### src/rtl/mem_bus_pkg.sv
// rtl/mem_bus_pkg.sv - shared bus widths and FSM state encoding for mem_interconnect
package mem_bus_pkg;

   localparam int MEM_ADDR_W = 32;
   localparam int MEM_DATA_W = 32;
   localparam int MEM_MASK_W = 4;

   typedef enum logic [1:0] {
      ST_IDLE   = 2'd0,
      ST_ACCESS = 2'd1,
      ST_DONE   = 2'd2
   } mem_state_e;

endpackage

### src/rtl/mem_decoder.sv
// rtl/mem_decoder.sv - combinational address decoder, lowest matching slave index wins
module mem_decoder
   import mem_bus_pkg::*;
#(
   parameter int                               NUM_SLAVES = 5,
   parameter logic [NUM_SLAVES*MEM_ADDR_W-1:0] SLAVE_BASE = '0,
   parameter logic [NUM_SLAVES*MEM_ADDR_W-1:0] SLAVE_MASK = '0,
   parameter int                               IDX_W      = 3
) (
   input  logic [MEM_ADDR_W-1:0] addr_i,
   output logic                  hit_o,
   output logic [IDX_W-1:0]      idx_o
);

   always_comb begin
      hit_o = 1'b0;
      idx_o = '0;
      // Scan downward so the lowest matching index is the one left standing.
      for (int i = NUM_SLAVES - 1; i >= 0; i--) begin
         if ((addr_i & SLAVE_MASK[i*MEM_ADDR_W +: MEM_ADDR_W]) ==
             SLAVE_BASE[i*MEM_ADDR_W +: MEM_ADDR_W]) begin
            hit_o = 1'b1;
            idx_o = IDX_W'(i);
         end
      end
   end

endmodule

### src/rtl/mem_interconnect.sv
// rtl/mem_interconnect.sv - single-master to N-slave memory interconnect with address decode
// Define BUS_TIMEOUT_EN to fault an ACCESS that waits TIMEOUT_CYCLES without slave ready.
module mem_interconnect
   import mem_bus_pkg::*;
#(
   parameter int                               NUM_SLAVES     = 5,
   parameter logic [NUM_SLAVES*MEM_ADDR_W-1:0] SLAVE_BASE     = {32'h01000000, 32'h00030000,
                                                                 32'h00020000, 32'h00010000,
                                                                 32'h00000000},
   parameter logic [NUM_SLAVES*MEM_ADDR_W-1:0] SLAVE_MASK     = {32'hFF000000, 32'hFFFFFFF0,
                                                                 32'hFFFFFFF0, 32'hFFFFFFFC,
                                                                 32'hFFFF0000},
   parameter int                               TIMEOUT_CYCLES = 255
) (
   input  logic                             clk,
   input  logic                             reset,
   input  logic [MEM_ADDR_W-1:0]            address_in,
   input  logic                             read_in,
   input  logic                             write_in,
   input  logic [MEM_MASK_W-1:0]            write_mask_in,
   input  logic [MEM_DATA_W-1:0]            write_value_in,
   output logic [MEM_DATA_W-1:0]            read_value_out,
   output logic                             ready_out,
   output logic                             fault_out,
   output logic [MEM_ADDR_W-1:0]            address_out,
   output logic [MEM_DATA_W-1:0]            write_value_out,
   output logic [MEM_MASK_W-1:0]            write_mask_out,
   output logic                             read_out,
   output logic [NUM_SLAVES-1:0]            sel_out,
   input  logic [NUM_SLAVES*MEM_DATA_W-1:0] slave_read_value_in,
   input  logic [NUM_SLAVES-1:0]            slave_ready_in
);

   localparam int IDX_W = (NUM_SLAVES > 1) ? $clog2(NUM_SLAVES) : 1;

   mem_state_e            state_q, state_d;
   logic [IDX_W-1:0]      idx_q, idx_d;
   logic [MEM_DATA_W-1:0] rdata_q, rdata_d;
   logic                  fault_q, fault_d;

   logic                  req;
   logic                  in_access;
   logic                  dec_hit;
   logic [IDX_W-1:0]      dec_idx;
   logic                  slv_ready;
   logic [MEM_DATA_W-1:0] slv_rdata;
   logic                  timeout;

   mem_decoder #(
      .NUM_SLAVES (NUM_SLAVES),
      .SLAVE_BASE (SLAVE_BASE),
      .SLAVE_MASK (SLAVE_MASK),
      .IDX_W      (IDX_W)
   ) u_decoder (
      .addr_i (address_in),
      .hit_o  (dec_hit),
      .idx_o  (dec_idx)
   );

   assign req             = read_in | write_in;
   assign in_access       = (state_q == ST_ACCESS);
   assign address_out     = address_in;
   assign write_value_out = write_value_in;

   // Only the latched slave is visible; other slaves' ready and data are ignored.
   always_comb begin
      sel_out   = '0;
      slv_ready = 1'b0;
      slv_rdata = '0;
      for (int i = 0; i < NUM_SLAVES; i++) begin
         if (idx_q == IDX_W'(i)) begin
            sel_out[i] = in_access;
            slv_ready  = slave_ready_in[i];
            slv_rdata  = slave_read_value_in[i*MEM_DATA_W +: MEM_DATA_W];
         end
      end
   end

   assign read_out       = in_access & read_in;
   assign write_mask_out = (in_access && write_in) ? write_mask_in : '0;
   assign ready_out      = (state_q == ST_DONE);
   assign fault_out      = ready_out & fault_q;
   assign read_value_out = ready_out ? rdata_q : '0;

`ifdef BUS_TIMEOUT_EN
   localparam int              CNT_W    = $clog2(TIMEOUT_CYCLES + 1);
   localparam logic [CNT_W-1:0] CNT_LAST = CNT_W'(TIMEOUT_CYCLES - 1);

   logic [CNT_W-1:0] cnt_q, cnt_d;

   assign timeout = (cnt_q == CNT_LAST);

   always_comb begin
      cnt_d = cnt_q;
      if (state_q == ST_IDLE && req && dec_hit) begin
         cnt_d = '0;
      end else if (in_access && !slv_ready) begin
         cnt_d = cnt_q + CNT_W'(1);
      end
   end

   always_ff @(posedge clk or posedge reset) begin
      if (reset) begin
         cnt_q <= '0;
      end else begin
         cnt_q <= cnt_d;
      end
   end
`else
   assign timeout = 1'b0;
`endif

   always_comb begin
      state_d = state_q;
      idx_d   = idx_q;
      rdata_d = rdata_q;
      fault_d = fault_q;
      case (state_q)
         ST_IDLE: begin
            if (req) begin
               if (dec_hit) begin
                  idx_d   = dec_idx;
                  state_d = ST_ACCESS;
               end else begin
                  rdata_d = '0;
                  fault_d = 1'b1;
                  state_d = ST_DONE;
               end
            end
         end
         ST_ACCESS: begin
            // Slave ready takes priority over a timeout expiring in the same cycle.
            if (slv_ready) begin
               rdata_d = slv_rdata;
               fault_d = 1'b0;
               state_d = ST_DONE;
            end else if (timeout) begin
               rdata_d = '0;
               fault_d = 1'b1;
               state_d = ST_DONE;
            end
         end
         ST_DONE: state_d = ST_IDLE;
         default: state_d = ST_IDLE;
      endcase
   end

   always_ff @(posedge clk or posedge reset) begin
      if (reset) begin
         state_q <= ST_IDLE;
         idx_q   <= '0;
         rdata_q <= '0;
         fault_q <= 1'b0;
      end else begin
         state_q <= state_d;
         idx_q   <= idx_d;
         rdata_q <= rdata_d;
         fault_q <= fault_d;
      end
   end

endmodule

### config.mk
export PLATFORM = asap7
export DESIGN_NAME = mem_interconnect
export DESIGN_NICKNAME = d
export VERILOG_FILES = /design/src/rtl/mem_bus_pkg.sv /design/src/rtl/mem_decoder.sv /design/src/rtl/mem_interconnect.sv
export SDC_FILE = /design/constraint.sdc
export NUM_CORES = 1
export LEC_CHECK = 0
export BUFFER_PORTS_ARGS = -buffer_cell BUFx4_ASAP7_75t_R
export CAP_MARGIN = 15
export CORE_MARGIN = 2
export CORE_UTILIZATION = 42
export CORNER = WC
export CTS_CLUSTER_SIZE = 30
export DETAILED_ROUTE_END_ITERATION = 6
export PLACE_DENSITY = 0.84
export SLEW_MARGIN = 15
export SYNTH_ARGS = -nofsm -noshare
export SYNTH_HDL_FRONTEND = slang
export SYNTH_SLANG_ARGS = --single-unit
### constraint.sdc
# times in ps, capacitances in fF
create_clock -name clk -period 480 [get_ports clk]
set_input_delay 72 -clock clk [delete_from_list [all_inputs] [get_ports clk]]
set_output_delay 72 -clock clk [all_outputs]
set_load 1 [all_outputs]
### asap7_excerpts/config.mk
# Some lines of asap7/config.mk
# The design's config.mk overrides what is set with ?=.
export DONT_USE_CELLS          = *x1p*_ASAP7* *xp*_ASAP7*
export DONT_USE_CELLS          += SDF* ICG*
export PLACE_DENSITY ?= 0.60
export MIN_ROUTING_LAYER       ?= M2
export MIN_CLK_ROUTING_LAYER   ?= M4
export MAX_ROUTING_LAYER       ?= M7
### asap7_excerpts/tech.lef
# Some lines of asap7/lef/asap7_tech_1x_201209.lef
LAYER M2
  TYPE ROUTING ;
  DIRECTION HORIZONTAL ;
  WIDTH 0.018 ;
  PITCH 0.045 0.036 ;
END M2
LAYER M3
  TYPE ROUTING ;
  DIRECTION VERTICAL ;
  PITCH 0.036 ;
  WIDTH 0.018 ;
END M3
LAYER M4
  TYPE ROUTING ;
  DIRECTION HORIZONTAL ;
  PITCH 0.048 ;
  WIDTH 0.024 ;
END M4
LAYER M5
  TYPE ROUTING ;
  DIRECTION VERTICAL ;
  PITCH 0.048 ;
  WIDTH 0.024 ;
END M5
LAYER M6
  TYPE ROUTING ;
  DIRECTION HORIZONTAL ;
  PITCH 0.064 ;
  WIDTH 0.032 ;
END M6
LAYER M7
  TYPE ROUTING ;
  DIRECTION VERTICAL ;
  PITCH 0.064 ;
  WIDTH 0.032 ;
  TYPE ROUTING ;
  DIRECTION VERTICAL ;
END M7
# Some lines of asap7/lef/asap7sc7p5t_28_R_1x_220121a.lef
SITE asap7sc7p5t
  CLASS CORE ;
  SIZE 0.054 BY 0.270 ;
END asap7sc7p5t
### asap7_excerpts/setRC.tcl
# Some lines of asap7/setRC.tcl
# Resistance in kohm and capacitance in fF, per um of wire. Final timing uses extracted values instead.
set_layer_rc -layer M2 -resistance 4.62311E-02 -capacitance 1.84542E-01
set_layer_rc -layer M3 -resistance 3.63251E-02 -capacitance 1.53955E-01
set_layer_rc -layer M4 -resistance 2.03083E-02 -capacitance 1.89434E-01
set_layer_rc -layer M5 -resistance 1.93005E-02 -capacitance 1.71593E-01
set_layer_rc -layer M6 -resistance 1.18619E-02 -capacitance 1.76146E-01
set_layer_rc -layer M7 -resistance 1.25311E-02 -capacitance 1.47030E-01
set_wire_rc -signal -resistance 3.23151E-02 -capacitance 1.73323E-01
set_wire_rc -clock -resistance 5.13971E-02 -capacitance 1.44549E-01
### asap7_excerpts/cells.lib
/* Parts of the Liberty data used for synthesis and timing (excerpt, values as in the source). It
   holds, for a selection of cell families, the type with the most instances after synthesis of the
   first run. It also covers part of the worst setup path after synthesis of the first run. Delay
   tables are given for some arcs of that path. All files have the units and conditions of the
   first. Other cells, attributes and tables are omitted. */
/* asap7/lib/NLDM/asap7sc7p5t_AO_RVT_SS_nldm_211120.lib.gz */
library (asap7sc7p5t_AO_RVT_SS_nldm_211120) {
  delay_model : table_lookup;
  capacitive_load_unit (1,ff);
  leakage_power_unit : "1pW";
  time_unit : "1ps";
  voltage_unit : "1V";
  nom_temperature : 100;
  nom_voltage : 0.63;
  operating_conditions (PVT_0P63V_100C) {
    process : 1;
    temperature : 100;
    voltage : 0.63;
  }
  cell (AO21x1_ASAP7_75t_R) {
    area : 0.08748;
    leakage_power () {
      value : 1595.57;
    }
    pin (Y) {
      direction : output;
      function : "(A1 * A2) + (B)";
    }
    pin (A1) {
      direction : input;
      capacitance : 0.514506;
    }
    pin (A2) {
      direction : input;
      capacitance : 0.528252;
    }
    pin (B) {
      direction : input;
      capacitance : 0.529141;
    }
  }
}
/* asap7/lib/NLDM/asap7sc7p5t_INVBUF_RVT_SS_nldm_220122.lib.gz */
library (asap7sc7p5t_INVBUF_RVT_SS_nldm_211120) {
  lu_table_template (delay_template_7x7_x1) {
    variable_1 : input_net_transition;
    variable_2 : total_output_net_capacitance;
  }
  cell (BUFx2_ASAP7_75t_R) {
    area : 0.0729;
    leakage_power () {
      value : 1885.9;
    }
    pin (Y) {
      direction : output;
      function : "A";
    }
    pin (A) {
      direction : input;
      capacitance : 0.5065;
    }
  }
  cell (BUFx3_ASAP7_75t_R) {
    area : 0.08748;
    pin (Y) {
      direction : output;
      function : "A";
      timing () {
        related_pin : "A";
        timing_sense : positive_unate;
        timing_type : combinational;
        cell_rise (delay_template_7x7_x1) {
          index_1 ("5, 10, 20, 40, 80, 160, 320");
          index_2 ("1.44, 2.88, 5.76, 11.52, 23.04, 46.08, 92.16");
          values ( \
            "21.6123, 25.3873, 32.0785, 44.7256, 69.5331, 118.873, 217.384", \
            "23.3848, 27.1437, 33.8478, 46.5008, 71.3093, 120.657, 219.173", \
            "27.1431, 30.8771, 37.5719, 50.2205, 75.0318, 124.384, 222.905", \
            "33.8486, 37.6256, 44.2903, 56.9299, 81.7746, 131.14, 229.669", \
            "43.5504, 47.4832, 54.324, 67.0602, 91.8163, 141.166, 239.709", \
            "57.0291, 61.3566, 68.4197, 81.1013, 105.991, 155.123, 253.688", \
            "75.1665, 80.082, 87.7301, 100.672, 125.284, 174.562, 273.628" \
          );
        }
      }
    }
    pin (A) {
      direction : input;
      capacitance : 0.587707;
    }
  }
  cell (INVx1_ASAP7_75t_R) {
    area : 0.04374;
    leakage_power () {
      value : 707.158;
    }
    pin (Y) {
      direction : output;
      function : "!A";
    }
    pin (A) {
      direction : input;
      capacitance : 0.578766;
    }
  }
  cell (INVx2_ASAP7_75t_R) {
    area : 0.05832;
    pin (Y) {
      direction : output;
      function : "!A";
      timing () {
        related_pin : "A";
        timing_sense : negative_unate;
        timing_type : combinational;
        cell_fall (delay_template_7x7_x1) {
          index_1 ("5, 10, 20, 40, 80, 160, 320");
          index_2 ("1.44, 2.88, 5.76, 11.52, 23.04, 46.08, 92.16");
          values ( \
            "7.64839, 11.1772, 18.1694, 32.1173, 59.9632, 115.725, 227.122", \
            "9.46342, 13.0007, 20.0403, 33.9318, 61.8148, 117.44, 228.859", \
            "12.669, 16.7959, 23.8112, 37.7325, 65.6073, 121.241, 232.515", \
            "17.0873, 22.8326, 31.5101, 45.5291, 73.4547, 129.268, 240.304", \
            "23.0666, 31.2309, 43.3065, 60.842, 88.9141, 143.928, 254.577", \
            "31.041, 42.288, 59.2652, 84.1483, 119.386, 175.811, 286.956", \
            "41.5641, 57.5085, 81.2322, 115.708, 165.692, 236.708, 349.171" \
          );
        }
      }
    }
    pin (A) {
      direction : input;
      capacitance : 1.10936;
    }
  }
}
/* asap7/lib/NLDM/asap7sc7p5t_SEQ_RVT_SS_nldm_220123.lib */
library (asap7sc7p5t_SEQ_RVT_SS_nldm_220123) {
  cell (DFFASRHQNx1_ASAP7_75t_R) {
    area : 0.37908;
    leakage_power () {
      value : 4004.39;
    }
    pin (QN) {
      direction : output;
      function : "IQN";
    }
    pin (CLK) {
      direction : input;
      capacitance : 0.433982;
    }
    pin (D) {
      direction : input;
      capacitance : 0.527811;
    }
    pin (RESETN) {
      direction : input;
      capacitance : 0.704025;
    }
    pin (SETN) {
      direction : input;
      capacitance : 1.02641;
    }
    ff (IQN,IQNN) {
      clear : "!SETN";
      clocked_on : "CLK";
      next_state : "!D";
      preset : "!RESETN";
    }
  }
}
/* asap7/lib/NLDM/asap7sc7p5t_SIMPLE_RVT_SS_nldm_211120.lib.gz */
library (asap7sc7p5t_SIMPLE_RVT_SS_nldm_211120) {
  cell (AND3x1_ASAP7_75t_R) {
    area : 0.08748;
    leakage_power () {
      value : 1507.8;
    }
    pin (Y) {
      direction : output;
      function : "(A * B * C)";
    }
    pin (A) {
      direction : input;
      capacitance : 0.548668;
    }
    pin (B) {
      direction : input;
      capacitance : 0.511133;
    }
    pin (C) {
      direction : input;
      capacitance : 0.510343;
    }
  }
}
## Cells and area after synthesis of the first run, for the excerpt's cell types

Instances and area:

| cell type | count | area (µm²) |
|---|---|---|
| BUFx2 | 93 | 6.780 |
| AND3x1 | 73 | 6.386 |
| AO21x1 | 43 | 3.762 |
| INVx1 | 40 | 1.750 |
| DFFASRHQNx1 | 38 | 14.405 |
| BUFx3 | 4 | 0.350 |
| INVx2 | 2 | 0.117 |
| types not in the excerpt (22) | 169 | 19.989 |
| all cells | 462 | 53.538 |

## Cell delays on the worst setup path before layout of the first run

No wires, ideal clock.

- Kind: register to register
- Clock arrival at the launching flip-flop: 0.0 ps

Arc by arc:

| cell type | arc | edges | input transition (ps) | fanout | output load (fF) | arc delay (ps) |
|---|---|---|---|---|---|---|
| DFFASRHQNx1 | CLK->QN | rise->rise | 0.0 | 3 | 2.54 | 92.0 |
| INVx2 | A->Y | rise->fall | 57.3 | 9 | 4.23 | 31.2 |
| OR4x1 | A->Y | fall->fall | 33.6 | 1 | 0.36 | 52.5 |
| OA211x2 | B->Y | fall->fall | 18.6 | 3 | 1.77 | 58.5 |
| AOI221x1 | A1->Y | fall->rise | 26.2 | 6 | 3.30 | 50.4 |
| BUFx3 | A->Y | rise->rise | 89.8 | 10 | 5.72 | 56.0 |
| AND3x1 | B->Y | rise->rise | 35.2 | 1 | 0.53 | 39.4 |
| AO21x2 | B->Y | rise->rise | 18.2 | 1 | 0.53 | 23.8 |

- Arrival: 403.8 ps
- Required time: 446.1 ps
- Path slack: 42.4 ps

==> results.toml, run 1 <==
[floorplan]
pin_count = 345
dieWidth_um = 15.3
start_util = 0.431
die_area_um2 = 234
fp.dieH_um = 15.3
coreArea_um2 = 124
rows = 41

[worst_setup_path]
cp_cell_sequence = "INVx1 -> AND3x1 -> BUFx2 -> AND2x2 -> BUFx4"
slowest_delay_ps = 125
crit_type = "flip-flop to output port"
worst_setup_path_start_kind = "flip-flop"
arrival_ps = 413
slowest_stage = "DFFASRHQNx1"
path_max_fanout = 6
end_kind = "output port"
worstPathRequired_ps = 408

[placement]
dpl.hpwl_um = 1840
port_buffers = 276
dpl_cell_area_um2 = 80.1
place.gp.congestion = 0.601

[sta]
hold_viol = 0
timing.fmax_mhz = 2060
drv_slew = 0
finalClockSkew_ps = 5.84
max_slew.worst_pin.slew_ps = 136
slew_headroom = 0.575
min_period_over_period = 1.01
setup_violations = 9
finalCriticalPeriod_ps = 485
setup_ws_ps = -4.61
rsz0062_at_grt = "true"

[layout]
mostFrequentLayoutCells = "BUFx4, AND3x1, AO21x1"
drive_gt1_frac = 0.580
num_antenna_cells = 0
utilization = 0.661
layout_commonest_cell = "BUFx4"
nets = 948
n_fill_cell = 653
postLayoutCellArea_um2 = 82.2
area_growth_pct = 53.6

[worst_hold_path]
min_path_type = "primary input to async pin"

[drt]
vias = 5688
drc = 0
wl_m2_um = 589
drtIter0Drc = 122
viasPerCell = 7.16
wl_m3_um = 849
top_layer_used = "M6"
finalWirelength_um = 2150
wire_per_inst_um = 2.70
ant_nets = 0
wl_m4_um = 421
dr.pass1.iters = 4

[outcome]
violations = "negative setup slack"
status = "finished, violations left"

[power_and_ir_drop]
total_power_mw = 0.203
vdd_ir_drop_max_uv = 1900
power_leakage_nw = 1140
powerDensity_mw_per_mm2 = 2470

[global_routing]
grt_pass1_vias = 5421
grt_overflow = 0
grt_usage = 0.106
grt_pass1_wl_um = 3080
grt_max_degree = 41

[clock_tree]
tritoncts = "done"
cts_buffers = 5
clockBufferDepth = 2
cts.htree.levels = 2
path_clk_slew_ps = 38
clkLatencyLatePin_ps = 82
cts_hold_buf = 0
numClockSinks = 38
clock-root-buffer = "BUFx4"

[logic_synthesis]
synth_cells = 462
synthFlopType = "DFFASRHQNx1"
ys_types = 29
syn-mean-instance-area_um2 = 0.116
ys_warn_count = 1
async_flop_share = 1.00
syn_area_um2 = 53.5
yosysSeqAreaShare = 0.269
synth-seq-cells = 38

[job]
maxCapViolations = 0
==> worst paths after layout <==
path                                    from           to  slack [ps]  depth (start not counted)
max                                 idx_q[1]   sel_out[3]          -5                          5
min                                    reset  rdata_q[16]           6                          2
max reg2reg                         idx_q[1]   rdata_q[2]          -2                          8
min reg2reg                          fault_q      fault_q          91                          1
max in group asynchronous              reset  rdata_q[27]         353                          4
min in group clk           slave_ready_in[4]   state_q[0]          43                          3
==> final cells by class <==
class / instances / area, um2 / area share
Tie cell: 38 / 1.66 / 0.0202
Clock inverter: 3 / 0.248 / 0.00301
Multi-Input combinational cell: 279 / 29.5 / 0.358
Sequential cell: 38 / 14.4 / 0.175
Tap cell: 82 / 2.39 / 0.0291
Inverter: 42 / 1.91 / 0.0232
Clock buffer: 5 / 0.510 / 0.00621
Timing Repair Buffer: 307 / 31.6 / 0.385
==> power breakdown <==
part	internal [mW]	total, mW	switching [mW]
Clock	0.0171	0.0433	0.0261
Sequential	0.0425	0.0434	0.000830
Combinational	0.0711	0.117	0.0445
==> worst max-delay path, delay by kind of cell, from the launching register on <==
family	cells	cell delay (ps)
buffers and inverters	3	121
AND/OR/NAND/NOR	2	83
flip-flops	1	125
==> cell usage after synthesis (2+ instances only) <==
cell | instances | area share
INVx1 | 40 | 0.033
OA211x2 | 3 | 0.0065
OR4x1 | 7 | 0.013
OR3x1 | 4 | 0.0065
AO32x1 | 6 | 0.013
OA21x2 | 4 | 0.0076
AND2x2 | 29 | 0.047
AO22x1 | 33 | 0.081
AND3x1 | 73 | 0.12
AO221x1 | 2 | 0.0054
AOI22x1 | 2 | 0.0054
NAND2x1 | 4 | 0.0065
BUFx6f | 4 | 0.011
BUFx2 | 93 | 0.13
INVx2 | 2 | 0.0022
DFFASRHQNx1 | 38 | 0.27
NOR2x1 | 6 | 0.0098
AO21x1 | 43 | 0.070
AO222x2 | 25 | 0.082
OAI21x1 | 2 | 0.0044
AO21x2 | 31 | 0.059
BUFx3 | 4 | 0.0065
==> through the flow <==
step | instances | TNS, ps | worst slack (ps) | hold WS (ps)
after global routing | 794 | -201 | -15.3 | 4.48
after CTS | 789 | -1.86 | -1.86 | 41.5
final | 794 | -18.0 | -4.61 | 5.77
after global placement | 778 | 0 | 20.9 | 92.4
after detailed placement | 778 | 0 | 20.1 | 91.8
after floorplan | 499 | 0 | 42.4 | 87.1
==> metal layers <==
| layer | vias to the layer above | track usage |
|---|---|---|
| M2 | 2767 | 0.183 |
| M7 | - | 0 |
| M6 | 0 | 0.00262 |
| M3 | 594 | 0.179 |
| M4 | 225 | 0.0886 |
| M1 | 2080 | - |
| M5 | 22 | 0.0793 |
==> flip-flops by register name, summed over array words and instances (netlist names) <==
signal,count
idx_q,3
rdata_q,32
fault_q,1
state_q,2
==> timing repair <==
item                                    in CTS  in global routing
pin swaps                                    0                  0
setup buffers                                3                  2
resized for setup                            8                  8
cloned                                       0                  1
endpoints found under the setup margin       8                 65
==> cell families after synthesis <==
logic type             share of synthesized area
AO/OA/AOI/OAI                              0.340
buffers and inverters                      0.181
flip-flops                                 0.269
other                                   0.000817
AND/OR/NAND/NOR                            0.209
(Power assumes the default switching activity.)
==> inputs of run 2 (changes only) <==
--- a/config.mk
+++ b/config.mk
@@ -10,6 +10,7 @@
 export CORE_MARGIN = 2
 export CORE_UTILIZATION = 42
 export CORNER = WC
+export CTS_BUF_LIST = BUFx8_ASAP7_75t_R
 export CTS_CLUSTER_SIZE = 30
 export DETAILED_ROUTE_END_ITERATION = 6
 export PLACE_DENSITY = 0.84
==> constraint.sdc (replaced) <==
# times in ps, capacitances in fF
create_clock -name clk -period 520 [get_ports clk]
set_input_delay 78 -clock clk [delete_from_list [all_inputs] [get_ports clk]]
set_output_delay 78 -clock clk [all_outputs]
set_load 1 [all_outputs]
==> run 2 against run 1 <==
Compared with the run above:
- the flow now finishes without violations
- global-route usage grew 0.40 points
- first-iteration DRC count rose by 30%
- design area is 0.83% lower
- clock power increased by 25%
- wire length rose by 3.3%
- sequential power fell by 6.0%
- critical path depth unchanged
- worst setup slack better by 6.2 ps
- cell count is 0.63% lower
- power down 1.9%
- largest power group unchanged
==> results.toml, run 2 (same netlist as run 1, synthesis figures left out) <==
[outcome]
status = "finished, final reports clean"

[layout]
nets = 943
utilization = 0.656
layout_commonest_cell = "BUFx4"
top_regs = "rdata_q (32), idx_q (3), state_q (2)"
postLayoutCellArea_um2 = 81.5
mostFrequentLayoutCells = "BUFx4, AND3x1, AO21x1, INVx1"
largest_register_ffs = 32
num_antenna_cells = 0
area_growth_pct = 52.3
top_register = "rdata_q"
drive_gt1_frac = 0.574

[sta]
finalClockSkew_ps = 3.69
max_slew.worst_pin.slew_ps = 205
finalCriticalPeriod_ps = 518
rsz0062_at_grt = "true"
hold_viol = 0
slew_headroom = 0.359
fin_tns_setup_ps = 0
setup_ws_ps = 1.54
setup_violations = 0
timing.fmax_mhz = 1930
drv_slew = 0
min_period_over_period = 0.997

[global_routing]
grt_usage = 0.110
grt_overflow = 0
grt_max_degree = 41
grt_pass1_vias = 5573
grt_pass1_wl_um = 3170

[clock_tree]
path_clk_slew_ps = 23
numClockSinks = 38
clock-root-buffer = "BUFx8"
tritoncts = "done"
cts_buffers = 5
clockBufferDepth = 2
clkLatencyLatePin_ps = 67
cts.htree.levels = 2

[floorplan]
fp.dieH_um = 15.3
dieWidth_um = 15.3
coreArea_um2 = 124
start_util = 0.431
pin_count = 345
rows = 41
die_area_um2 = 234

[placement]
dpl_cell_area_um2 = 79.7
place.gp.congestion = 0.603
dpl.hpwl_um = 1880
port_buffers = 276
pre_cts_slack_ps = 11.5

[drt]
vias = 5736
finalWirelength_um = 2220
wl_m2_um = 573
dr.pass1.iters = 4
drc = 0
wl_m4_um = 462
viasPerCell = 7.27
wire_per_inst_um = 2.81
ant_nets = 0
drtIter0Drc = 158
wl_m3_um = 886

[power_and_ir_drop]
power_frac_comb = 0.524
p_int_mw = 0.134
powerDensity_mw_per_mm2 = 2450
total_power_mw = 0.199
p_seq_frac = 0.205
vdd_ir_drop_max_uv = 1500
power_leakage_nw = 1120
power_switching_mw = 0.0645
sw_frac_of_total = 0.323
clockPowerShare = 0.272

[worst_setup_path]
crit_type = "flip-flop to output port"
worstPathRequired_ps = 442
worst_setup_path_start_kind = "flip-flop"
arrival_ps = 440
end_kind = "output port"
slowest_stage = "DFFASRHQNx1"
slowest_delay_ps = 120
path_max_fanout = 21
cp_num_buf_inv = 2
regToRegEndpoint = "rdata_q[21]"
cpMostUsedCell = "AND2x2"
cp_cell_sequence = "AND2x2 -> AND2x2 -> BUFx3 -> AND2x2 -> BUFx4"
r2r-start = "idx_q[1]"
crit_family = "simple AND/OR/NAND/NOR gates"
reg2reg_slack_ps = 21
r2r_cells = 7

[job]
maxCapViolations = 0

[worst_hold_path]
min_path_type = "primary input to async pin"
## run 2: final cells by class
class,count,area [um2]
Inverter,42,1.90
Tap cell,82,2.39
Clock inverter,2,0.102
Timing Repair Buffer,302,30.6
Fill cell,685,42.8
Multi-Input combinational cell,279,29.4
Tie cell,38,1.66
Sequential cell,38,14.4
Clock buffer,6,1.05
## run 2: worst max path at each step
| stage | start | cells past startpoint | endpoint |
|---|---|---|---|
| after global routing | idx_q[1] | 5 | sel_out[4] |
| after detailed placement | idx_q[1] | 8 | rdata_q[29] |
| after floorplan | idx_q[2] | 7 | rdata_q[13] |
| after CTS | idx_q[1] | 6 | sel_out[3] |
| after global placement | idx_q[1] | 8 | rdata_q[2] |
| final | idx_q[1] | 5 | sel_out[4] |
## run 2: worst register-to-register path: cells and delay by family, from the launching register on
kind / cells / stage delay [ps]
DFF: 1 / 120
buffers and inverters: 2 / 118
and+or+nand+nor: 2 / 116
AOI/OAI and AO/OA: 3 / 115
## run 2: metrics by stage
step                hold WS, ps  cells
finish                     33.0    789
global route               32.6    789
CTS                        69.6    786
detailed placement         93.1    776
global placement           91.3    776
floorplan                  87.1    499
## run 2: power groups by stage
stage	registers [mW]	clock network, mW	logic, mW
final	0.0408	0.0542	0.104
after global routing	0.0409	0.0563	0.109
after detailed placement	0.0418	0	0.102
after CTS	0.0408	0.0541	0.103
after floorplan	0.0411	0	0.0646
after global placement	0.0418	0	0.101
## run 2: routing by layer
layer	track usage	share of wire	up-vias
M3	0.192	0.40	624
M7	0	0	-
M4	0.0883	0.21	228
M1	-	-	2070
M6	0.00262	0.0018	0
M2	0.191	0.26	2794
M5	0.0781	0.13	20
## run 2: timing repair
action	in CTS	in global routing
gates resized for setup	1	2
hold buffers	0	0
setup endpoints to repair	3	17
setup buffers	2	1
